**config.mk**
```make
export PLATFORM = asap7
export DESIGN_NAME = anubis_stream_ctrl
export DESIGN_NICKNAME = d
export VERILOG_FILES = /design/src/rtl/anubis_io_pkg.sv /design/src/rtl/anubis_word_packer.sv /design/src/rtl/anubis_stream_ctrl.sv
export SDC_FILE = /design/constraint.sdc
export NUM_CORES = 1
export LEC_CHECK = 0
export ABC_AREA = 1
export BUFFER_PORTS_ARGS = -buffer_cell BUFx2_ASAP7_75t_R
export CAP_MARGIN = 30
export CORE_ASPECT_RATIO = 1.25
export CORE_MARGIN = 2.5
export CORE_UTILIZATION = 59
export CORNER = BC
export CTS_CLUSTER_SIZE = 28
export DETAILED_ROUTE_END_ITERATION = 7
export PLACE_DENSITY = 0.87
export SYNTH_ARGS = -nofsm -noshare
export SYNTH_HDL_FRONTEND = slang
export SYNTH_SLANG_ARGS = --single-unit
```
**constraint.sdc**
```tcl
# times in ps, capacitances in fF
create_clock -name clk -period 1480 [get_ports clk]
set_input_delay 222 -clock clk [delete_from_list [all_inputs] [get_ports clk]]
set_output_delay 222 -clock clk [all_outputs]
set_load 0.5 [all_outputs]
```
**src/rtl/anubis_io_pkg.sv**
```systemverilog
// anubis_io_pkg: shared widths, core order codes and controller state encoding
package anubis_io_pkg;
    localparam int WORD_W = 32;
    localparam int BLK_W = 128;
    localparam logic [1:0] ORD_KEY = 2'b00;
    localparam logic [1:0] ORD_PT = 2'b01;
    localparam logic [1:0] ORD_RUN = 2'b10;
    typedef enum logic [2:0] {IDLE, CRST, KEYLD, PTLD, RUN, CAPT, DRAIN} state_t;
endpackage

```
**src/rtl/anubis_word_packer.sv**
```systemverilog
// anubis_word_packer: gathers four 32-bit words into a 128-bit block, MSB word first
module anubis_word_packer
    import anubis_io_pkg::*;
(
    input  logic              clk,
    input  logic              reset,
    input  logic [WORD_W-1:0] word,
    input  logic              is_key,
    input  logic              accept,
    output logic [BLK_W-1:0]  block,
    output logic              tag,
    output logic              done
);
    logic [BLK_W-WORD_W-1:0] gather;
    logic [1:0] cnt;
    always_ff @(posedge clk or posedge reset)
        if (reset) begin
            gather <= '0;
            cnt <= 2'd0;
            tag <= 1'b0;
        end else if (accept) begin
            gather <= {gather[BLK_W-2*WORD_W-1:0], word};
            cnt <= cnt + 2'd1;
            if (cnt == 2'd0) tag <= is_key;
        end
    // the block is complete in the same cycle its fourth word is accepted
    assign block = {gather, word};
    assign done = accept && cnt == 2'd3;
endmodule

```
**src/rtl/anubis_stream_ctrl.sv**
```systemverilog
// anubis_stream_ctrl: word-stream front-end that loads, runs and drains the Anubis core per block
module anubis_stream_ctrl
    import anubis_io_pkg::*;
#(
    parameter int LOAD_CYCLES = 3,
    parameter int RUN_CYCLES = 16
) (
    input  logic              clk,
    input  logic              reset,
    input  logic [WORD_W-1:0] s_word,
    input  logic              s_is_key,
    input  logic              s_valid,
    output logic              s_ready,
    output logic [WORD_W-1:0] m_word,
    output logic              m_valid,
    input  logic              m_ready,
    output logic              busy,
    output logic              err_no_key,
    output logic              core_reset,
    output logic [1:0]        core_order,
    output logic [BLK_W-1:0]  core_data_in,
    input  logic [BLK_W-1:0]  core_data_out
);
    state_t state, state_n;
    logic [4:0] phase, phase_n;
    logic [BLK_W-1:0] key, pt, ct, blk;
    logic key_valid, tag, done;

    anubis_word_packer u_packer (
        .clk(clk),
        .reset(reset),
        .word(s_word),
        .is_key(s_is_key),
        .accept(s_valid && s_ready),
        .block(blk),
        .tag(tag),
        .done(done)
    );

    always_ff @(posedge clk or posedge reset)
        if (reset) begin
            state <= IDLE;
            phase <= 5'd0;
            key <= '0;
            key_valid <= 1'b0;
            pt <= '0;
            ct <= '0;
            err_no_key <= 1'b0;
        end else begin
            state <= state_n;
            phase <= phase_n;
            err_no_key <= done && !tag && !key_valid;
            if (done && tag) begin
                key <= blk;
                key_valid <= 1'b1;
            end
            if (done && !tag && key_valid) pt <= blk;
            if (state == CAPT) ct <= core_data_out;
        end

    // in DRAIN the phase counter doubles as the slice index, 3 = MSB slice
    always_comb begin
        state_n = state;
        phase_n = phase;
        case (state)
            IDLE:  if (done && !tag && key_valid) begin state_n = CRST; phase_n = 5'd0; end
            CRST:  begin state_n = KEYLD; phase_n = 5'(LOAD_CYCLES - 1); end
            KEYLD: if (phase == 5'd0) begin state_n = PTLD; phase_n = 5'(LOAD_CYCLES - 1); end
                   else phase_n = phase - 5'd1;
            PTLD:  if (phase == 5'd0) begin state_n = RUN; phase_n = 5'(RUN_CYCLES - 1); end
                   else phase_n = phase - 5'd1;
            RUN:   if (phase == 5'd0) begin state_n = CAPT; phase_n = 5'd0; end
                   else phase_n = phase - 5'd1;
            CAPT:  begin state_n = DRAIN; phase_n = 5'd3; end
            DRAIN: if (m_ready) begin
                       if (phase == 5'd0) state_n = IDLE;
                       else phase_n = phase - 5'd1;
                   end
            default: begin state_n = IDLE; phase_n = 5'd0; end
        endcase
    end

    assign s_ready = state == IDLE && !reset;
    assign busy = state != IDLE;
    assign m_valid = state == DRAIN;
    assign m_word = m_valid ? ct[{phase[1:0], 5'd0} +: WORD_W] : '0;
    assign core_reset = state == IDLE || state == CRST;
    assign core_order = state == KEYLD ? ORD_KEY : state == PTLD ? ORD_PT : ORD_RUN;
    assign core_data_in = state == KEYLD ? key : (state == PTLD || state == RUN) ? pt : '0;
endmodule

```
==> metrics.txt, run 1 <==
slowest CP cell=BUFx3; Vias=24200; Area Growth Syn to Fin=15.0%; FF+latch count, synth=493; most frequent cells in the layout=493 x DFFASRHQNx1, 493 x TIEHIx1, 422 x AO21x1; Layout Nets=3208; total I/O pin count=332; Hold Crit Depth=2; crit path kind=reg2out; TNS Setup=0 ps; Worst Tran Pin Value=353 ps; Static Leak=0.176 µW; vias per cell=7.43; GR Util All Layers=11.1%; crit path from=state[2]$_DFFE_PP0P_; YS warnings=1; global placement routability congestion=0.569; post-synthesis sequential area ratio=54.3%; Max VDD drop=0.00302 V; FF-to-FF End=ct[52]$_DFFE_PP0P_; Worst Skew=9.48 ps; Setup Buffers After CTS=0; DRT Pass-1 Iters=4; Worst setup SP type=flip-flop; Post-CTS Hold Fix Bufs=0; Mapped Cells=2343; r2r startpoint=state[2]$_DFFE_PP0P_; CP max stage delay=75 ps; Synth top area share=54.3%; Resize count post-CTS=0; Max Cap Viol=0; Slew headroom=-10.3%; WL M4=1.50 mm; # diodes=0; Initial DRC Count=774; M3 wire length=3.98 mm; final hold vios=0; TritonCTS Buffers=25; outcome=finished with violations; max-slew violations=67; worst hold path class=reg2reg; Clock transition at path regs=15 ps; top cells by area, synth=DFFASRHQNx1 54%, AO21x1 11%, NOR2x1 7.7%; post-route ant nets=0; power consumption=2340 µW; DRC=0; crit-path cells=BUFx6f -> NAND2x1 -> NAND2x2 -> BUFx3 -> AO32x1 -> BUFx2; unrepaired setup endpoints after global routing=no; initial core utilization=59.8%; HP Start=ct[112]$_DFFE_PP0P_; Skew-Pair Late Insertion Delay=76 ps; number of core rows=99; proportion of layout cells with a drive suffix above 1=20.1%; Worst Hold Path EP=ct[112]$_DFFE_PP0P_; drt wl/cell=2.51 µm; crit share post-route=45.1%; Setup Viol. Count Final=0; CP max FO=136; Detailed Route WL=8.19 mm; M2 wire length=2.46 mm; critical path data required time=1258 ps; Netlist cell types=28; CTS tree=built; Avg Cell Area, Syn=0.147 µm²; worst-case clock buffer depth=3; Critical Path AT=445 ps; DIE HEIGHT=32.0 µm; R2R Setup Slk=991 ps; Die Wd=26.6 µm; cell area after synthesis=344 µm²; Num Clock Sinks=493; core footprint=576 µm²; die area=851 µm²; failing checks=slew limit; GRT overflow=0; CP endpoint kind=output pin; CTS Root Buffer Type=BUFx8; crit path time final=667 ps; largest net degree at the start of global routing=137; first-pass GRT wire length=12.4 mm; H-tree levels=1; Power Density=5920 mW/mm²; Port-buffer cells=331; DP HPWL=5.63 mm; worst reg-to-reg path cell count=6; maximum clock rate=1.50 GHz; vias in the first global route=21800; post-synth top area cell=DFFASRHQNx1
state kept, by name, indices dropped and copies added, names as in the netlist:
register,cells
ct,128
err_no_key,1
key,128
key_valid,1
phase,5
pt,128
state,3
u_packer.cnt,2
u_packer.gather,96
u_packer.tag,1
critical path: cells and delay by family (launching register included):
| kind | cells | cell delay (ps) |
|---|---|---|
| compound gates | 1 | 51 |
| simple gates | 2 | 88 |
| flops | 1 | 43 |
| buf+inv | 3 | 119 |
how the worst max path moves through the flow:
stage | endpoint | slack, ps | cells past startpoint
4_1_cts | m_word[20] | 850 | 5
6_report | core_data_in[127] | 813 | 6
3_3_place_gp | pt[100]$_DFFE_PP0P_ | 858 | 9
5_1_grt | core_data_in[127] | 816 | 6
3_5_place_dp | pt[100]$_DFFE_PP0P_ | 897 | 10
2_1_floorplan | ct[0]$_DFFE_PP0P_ | 309 | 1
logic make-up (layout without fill, tap and decap cells):
| family | Yosys count | in the layout | synth area share [%] |
|---|---|---|---|
| and+or+nand+nor | 533 | 533 | 14.0 |
| AOI/OAI and AO/OA | 791 | 791 | 22.4 |
| buffers and inverters | 520 | 745 | 8.99 |
| other | 1 | 493 | 0.0127 |
| xor gates and xnor gates | 5 | 5 | 0.233 |
| DFF | 493 | 493 | 54.3 |
per-layer routing:
| metal | global-route usage, % | vias up | part of all wire [%] |
|---|---|---|---|
| M3 | 22.1 | 2288 | 49 |
| M4 | 5.43 | 211 | 18 |
| M6 | 0 | 0 | 0 |
| M1 | - | 8489 | - |
| M5 | 2.08 | 0 | 2.9 |
| M7 | 0 | - | 0 |
| M2 | 25.0 | 13200 | 30 |
synth_stat cells:
cell,number
AND2x2,1
AND3x1,1
AO21x1,422
AO32x1,128
AOI21x1,37
BUFx12f,8
BUFx2,126
BUFx3,23
BUFx4f,7
BUFx6f,12
DFFASRHQNx1,493
INVx1,342
INVx2,2
NAND2x1,212
NAND2x2,2
NAND3x1,9
NAND3x2,2
NOR2x1,301
NOR2x2,1
NOR3x1,1
NOR3x2,2
OA21x2,193
OAI21x1,10
OAI22x1,1
OR2x2,1
TIEHIx1,1
XNOR2x2,1
XOR2x2,4
power breakdown:
part | internal (µW) | switching, µW | total [µW]
logic | 502 | 469 | 971
clock network | 193 | 176 | 369
registers | 818 | 185 | 1000
total | 1510 | 830 | 2340
final cells by class:
cell class	instances	area (µm²)
flip-flops and latches	493	187
fillers	2615	180
multi-input cells	1329	127
repair buffers	357	28.8
tie cells	493	21.6
inverters	344	15.1
clock buffers	37	9.93
well taps	198	5.77
clock inverters	7	1.17
metrics by stage:
step                      hold slack [ps]  util [%]  cells  worst slack (ps)  cell area (µm²)
final                                47.5      68.7   3258               813              396
after global routing                 48.6      68.7   3258               816              396
after CTS                            47.5      68.4   3253               850              394
after detailed placement             47.0      66.5   3209               897              383
after global placement               46.8      66.4   3206               858              382
after floorplan                      46.1         -   2835               309              366
Power figures use the tool's default switching activity.
==> run 2: changes to the inputs <==
--- a/config.mk
+++ b/config.mk
@@ -10,11 +10,11 @@
 export CAP_MARGIN = 30
 export CORE_ASPECT_RATIO = 1.25
 export CORE_MARGIN = 2.5
-export CORE_UTILIZATION = 59
+export CORE_UTILIZATION = 53
 export CORNER = BC
 export CTS_CLUSTER_SIZE = 28
 export DETAILED_ROUTE_END_ITERATION = 7
-export PLACE_DENSITY = 0.87
+export PLACE_DENSITY = 0.83
 export SYNTH_ARGS = -nofsm -noshare
 export SYNTH_HDL_FRONTEND = slang
 export SYNTH_SLANG_ARGS = --single-unit
==> constraint.sdc (replaced) <==
# times in ps, capacitances in fF
create_clock -name clk -period 564 [get_ports clk]
set_input_delay 84.6 -clock clk [delete_from_list [all_inputs] [get_ports clk]]
set_output_delay 84.6 -clock clk [all_outputs]
set_load 0.5 [all_outputs]
==> metrics.txt, run 2 (synthesis gave the netlist of run 1 again) <==
outcome=finished with violations (unchanged); failing checks=slew limit (unchanged); slowest CP cell=DFFASRHQNx1 (was BUFx3); Clock transition at path regs=22 ps (was 15 ps); Detailed Route WL=8.32 mm (was 8.19 mm); fill count=3083 (was 2615); DP HPWL=5.97 mm (was 5.63 mm); unrepaired setup endpoints after global routing=no (unchanged); TritonCTS Buffers=24 (was 25); proportion of layout cells with a drive suffix above 1=20.1% (unchanged); Largest regs=ct: 128 flops, key: 128 flops, pt: 128 flops (unchanged); Port-buffer cells=331 (unchanged); first-pass GRT wire length=12.5 mm (was 12.4 mm); crit share post-route=81.3%; Final Cell Area=394 µm² (was 396 µm²); post-route ant nets=0 (unchanged); CP max FO=130 (was 136); Worst Tran Pin Value=332 ps (was 353 ps); DRC=0 (unchanged); max-slew violations=20 (was 67); critical path data required time=479 ps (was 1258 ps); Top delay family on crit path=flip-flops (was buffers and inverters); CTS Root Buffer Type=BUFx8 (unchanged); maximum clock rate=2.18 GHz; drt wl/cell=2.55 µm (was 2.51 µm); TNS Setup=0 ps (unchanged); Max VDD drop=0.00501 V (was 0.00302 V); Initial DRC Count=897 (was 774); r2r startpoint=state[2]$_DFFE_PP0P_ (unchanged); final core utilization=61.7% (was 68.7%); DIE HEIGHT=33.5 µm (was 32.0 µm); Slew headroom=-3.90% (was -10.3%); final hold vios=0 (unchanged); Skew-Pair Late Insertion Delay=77 ps (was 76 ps); # diodes=0 (unchanged); Power Density=15500 mW/mm² (was 5920 mW/mm²); Die Wd=27.8 µm (was 26.6 µm); crit path from=state[2]$_DFFE_PP0P_ (unchanged); buffer and inverter count on the worst path=3 (unchanged); global placement routability congestion=0.577 (was 0.569); vias per cell=7.31 (was 7.43); GR Util All Layers=10.4% (was 11.1%); Setup Buffers After CTS=0 (unchanged); vias in the first global route=21200 (was 21800); most frequent cells in the layout=493 x DFFASRHQNx1, 493 x TIEHIx1, 422 x AO21x1 (unchanged); Worst setup SP type=flip-flop (unchanged); Worst Skew=9.19 ps (was 9.48 ps); DRT Pass-1 Iters=4 (unchanged); largest net degree at the start of global routing=136 (was 137); DP Area=384 µm² (was 383 µm²); post-route insts no fill=3268 (was 3258); crit path kind=reg2out (unchanged); M2 wire length=2.50 mm (was 2.46 mm); Static Leak=0.174 µW (was 0.176 µW); Post-CTS Hold Fix Bufs=0 (unchanged); worst hold margin=18.5 ps (was 47.5 ps); Resize count post-CTS=0 (unchanged); Critical Path AT=374 ps (was 445 ps); initial core utilization=53.9% (was 59.8%); CP max stage delay=88 ps (was 75 ps); crit path time final=459 ps; Vias=23900 (was 24200); WL M4=1.48 mm (was 1.50 mm); worst-case clock buffer depth=3 (unchanged); CTS tree=built (unchanged); die area=931 µm² (was 851 µm²); Num Clock Sinks=493 (unchanged); Placed Instances=3226 (was 3209); HP Start=core_data_out[7] (was ct[112]$_DFFE_PP0P_); core footprint=638 µm² (was 576 µm²); M3 wire length=4.08 mm (was 3.98 mm); Max Cap Viol=0 (unchanged); total I/O pin count=332 (unchanged); Layout Nets=3209 (was 3208); Setup Viol. Count Final=0 (unchanged); CP endpoint kind=output pin (unchanged); worst hold path class=in2reg (was reg2reg); crit-path cells=NOR2x1 -> INVx1 -> NAND2x2 -> BUFx6f -> AO32x1 -> BUFx2 (was BUFx6f -> NAND2x1 -> NAND2x2 -> BUFx3 -> AO32x1 -> BUFx2); GRT overflow=0 (unchanged); number of core rows=104 (was 99); H-tree levels=1 (unchanged); Area Growth Syn to Fin=14.5% (was 15.0%)
## run 2: changes by cell type in the layout (fill, tap and decap cells not counted)
| cell | delta |
|---|---|
| BUFx6f | +6 |
| BUFx8 | -2 |
| BUFx3 | +4 |
| CKINVDCx11 | -1 |
| BUFx12 | -2 |
| INVx3 | +1 |
| BUFx16f | -8 |
| BUFx2 | +2 |
| INVx5 | -1 |
| INVx4 | -1 |
| INVx6 | +1 |
| CKINVDCx6p67 | +1 |
## run 2: through the flow
step / total power, µW / worst slack, ps
4_1_cts: 6100 / 127
2_1_floorplan: 4690 / 7.40
6_report: 6110 / 105
3_5_place_dp: 5180 / 211
3_3_place_gp: 5130 / 217
5_1_grt: 6290 / 106
## run 2: routing by layer
layer | up-vias | share of wire (%) | track usage (%)
M1 | 8491 | - | -
M2 | 13200 | 30 | 22.7
M3 | 2024 | 49 | 21.1
M4 | 199 | 18 | 5.14
M5 | 2 | 3.2 | 2.07
M6 | 0 | 0 | 0
M7 | - | 0 | 0
## run 2: final timing paths
kind / depth (start not counted) / slack [ps] / end
setup reg to reg: 6 / 153 / u_packer.gather[24]$_DFFE_PP0P_
hold reg to reg: 2 / 46 / pt[102]$_DFFE_PP0P_
max in group asynchronous: 3 / 343 / ct[115]$_DFFE_PP0P_
min in group asynchronous: 2 / 35 / key[1]$_DFFE_PP0P_
setup / recovery: 6 / 105 / core_data_in[115]
hold / removal: 2 / 19 / ct[7]$_DFFE_PP0P_
## run 2: area by class of cell
class	instances	area (µm²)	share of cell area, %
well taps	208	6.07	1.54
multi-input cells	1329	127	32.1
inverters	344	15.1	3.84
clock buffers	35	9.26	2.35
repair buffers	359	27.5	6.97
flip-flops and latches	493	187	47.4
clock inverters	7	1.09	0.278
tie cells	493	21.6	5.47
## run 2: where the power goes
group          leakage (µW)  switching (µW)  internal, µW
logic                 0.107            1230          1310
registers            0.0571             492          2150
clock network       0.00964             455           470
==> run 3: changes to the inputs <==
==> constraint.sdc (replaced) <==
# times in ps, capacitances in fF
create_clock -name clk -period 380 [get_ports clk]
set_input_delay 57 -clock clk [delete_from_list [all_inputs] [get_ports clk]]
set_output_delay 57 -clock clk [all_outputs]
set_load 0.5 [all_outputs]
==> metrics.txt, run 3 (synthesis gave the netlist of run 1 again) <==
initial core utilization=53.9% (unchanged); M3 wire length=4.27 mm (was 4.08 mm); vias per cell=7.23 (was 7.31); Largest regs=ct: 128 flops, key: 128 flops, pt: 128 flops (unchanged); TritonCTS Buffers=24 (unchanged); crit path kind=reg2out (unchanged); DP HPWL=6.17 mm (was 5.97 mm); total I/O pin count=332 (unchanged); slowest CP cell=DFFASRHQNx1 (unchanged); Worst Tran Pin Value=207 ps (was 332 ps); die area=931 µm² (unchanged); FF-to-FF End=u_packer.gather[55]$_DFFE_PP0P_ (was u_packer.gather[24]$_DFFE_PP0P_); Num Clock Sinks=493 (unchanged); worst-case clock buffer depth=3 (unchanged); first-pass GRT wire length=13.2 mm (was 12.5 mm); Placed Instances=3248 (was 3226); crit share post-route=98.7%; CP max stage delay=56 ps (was 88 ps); global placement routability congestion=0.591 (was 0.577); crit path from=state[0]$_DFFE_PP0P_ (was state[2]$_DFFE_PP0P_); R2R Setup Slk=15 ps (was 153 ps); DRC=0 (unchanged); CP endpoint kind=output pin (unchanged); r2r startpoint=state[1]$_DFFE_PP0P_ (was state[2]$_DFFE_PP0P_); CP max FO=42 (was 130); WP depth=5 (was 6); worst reg-to-reg path cell count=8 (was 6); crit-path cells=INVx1 -> NOR2x2 -> BUFx3 -> AO32x1 -> BUFx2 (was NOR2x1 -> INVx1 -> NAND2x2 -> BUFx6f -> AO32x1 -> BUFx2); proportion of layout cells with a drive suffix above 1=24.7% (was 20.1%); outcome=completed (was finished with violations); Power Density=22300 mW/mm² (was 15500 mW/mm²); most frequent cells in the layout=495 x BUFx2, 493 x DFFASRHQNx1, 493 x TIEHIx1 (was 493 x DFFASRHQNx1, 493 x TIEHIx1, 422 x AO21x1); post-route insts no fill=3459 (was 3268); # diodes=0 (unchanged); M2 wire length=2.63 mm (was 2.50 mm); WL M4=1.50 mm (was 1.48 mm); GR Util All Layers=11.0% (was 10.4%); Die Wd=27.8 µm (unchanged); worst hold path class=in2reg (unchanged); CTS Root Buffer Type=BUFx8 (unchanged); buffer and inverter count on the worst path=3 (unchanged); drt wl/cell=2.52 µm (was 2.55 µm); Critical Path AT=318 ps (was 374 ps); pre-CTS WS=57.2 ps (was 211 ps); Vias=25000 (was 23900); Slew headroom=35.4% (was -3.90%); worst hold margin=4.66 ps (was 18.5 ps); post-route ant nets=0 (unchanged); setup ws final=4.89 ps (was 105 ps); Skew-Pair Late Insertion Delay=75 ps (was 77 ps); crit path time final=375 ps; GRT overflow=0 (unchanged); Static Leak=0.186 µW (was 0.174 µW); final core utilization=64.2% (was 61.7%); critical path data required time=323 ps (was 479 ps); Worst setup SP type=flip-flop (unchanged); DIE HEIGHT=33.5 µm (unchanged); Setup Viol. Count Final=0 (unchanged); Top delay family on crit path=buffers and inverters (was flip-flops); Max VDD drop=0.00695 V (was 0.00501 V); TNS Setup=0 ps (unchanged); H-tree levels=1 (unchanged); Worst Skew=8.49 ps (was 9.19 ps); CTS tree=built (unchanged); maximum clock rate=2.67 GHz; DRT Pass-1 Iters=4 (unchanged); vias in the first global route=22700 (was 21200); Max Cap Viol=0 (unchanged); Layout Nets=3400 (was 3209); Area Growth Syn to Fin=19.1% (was 14.5%); max-slew violations=0 (was 20); Initial DRC Count=821 (was 897); final hold vios=0 (unchanged); core footprint=638 µm² (unchanged); worst setup path end=core_data_in[115] (unchanged); most common cell after layout, fill and taps aside=BUFx2; unrepaired setup endpoints after global routing=yes (was no); number of core rows=104 (unchanged); largest net degree at the start of global routing=129 (was 136); Port-buffer cells=331 (unchanged); Detailed Route WL=8.70 mm (was 8.32 mm); Clock transition at path regs=22 ps (about the same)
run 3: per-stage QoR:
step / total power, µW / cell area, µm²
finish: 9130 / 410
global route: 9400 / 410
CTS: 9100 / 409
detailed placement: 7700 / 387
global placement: 7620 / 387
floorplan: 6950 / 366
run 3: how the worst min path moves through the flow:
stage | to | slack (ps) | cells after the start | startpoint
global route | u_packer.tag$_DFFE_PP0P_ | 2 | 4 | s_is_key
floorplan | ct[0]$_DFFE_PP0P_ | 46 | 2 | ct[0]$_DFFE_PP0P_
finish | ct[28]$_DFFE_PP0P_ | 5 | 3 | core_data_out[28]
detailed placement | ct[4]$_DFFE_PP0P_ | 47 | 2 | ct[4]$_DFFE_PP0P_
global placement | ct[65]$_DFFE_PP0P_ | 47 | 2 | ct[65]$_DFFE_PP0P_
CTS | u_packer.tag$_DFFE_PP0P_ | 0.7 | 4 | s_is_key
run 3: layer usage:
layer / vias to the layer above / GRT usage (%)
M7: - / 0
M6: 0 / 0
M5: 2 / 2.45
M4: 217 / 4.54
M3: 2323 / 22.3
M2: 13600 / 24.5
M1: 8873 / -
run 3: area by class of cell:
type                            instances  area, µm²
Timing Repair Buffer                  549       43.3
Fill cell                            2883        228
Clock inverter                          7       1.06
Tap cell                              208       6.07
Clock buffer                           35       9.20
Inverter                              344       15.2
Sequential cell                       493        187
Tie cell                              493       21.6
Multi-Input combinational cell       1330        127
run 3: repair_timing:
item                                    in CTS  in global routing
pin swaps                                    1                  0
endpoints found under the setup margin      96                  7
endpoints found under the hold margin      222                  3
gates cloned                                 1                  1
setup buffers                                3                  1
gates resized for setup                      0                  1
hold buffers                               160                  1
run 3: worst register-to-register path, delay by kind of cell, from the launching register on:
family,cells,stage delay (ps)
buffers and inverters,4,197
and+or+nand+nor,3,79
AOI/OAI and AO/OA,1,14
DFF,1,58
run 3: report_power, final:
group | internal (µW) | total, µW | leakage, µW | switching (µW)
registers | 3180 | 3920 | 0.0571 | 733
clock network | 691 | 1360 | 0.00959 | 673
logic | 1980 | 3850 | 0.120 | 1870
total | 5860 | 9130 | 0.186 | 3280
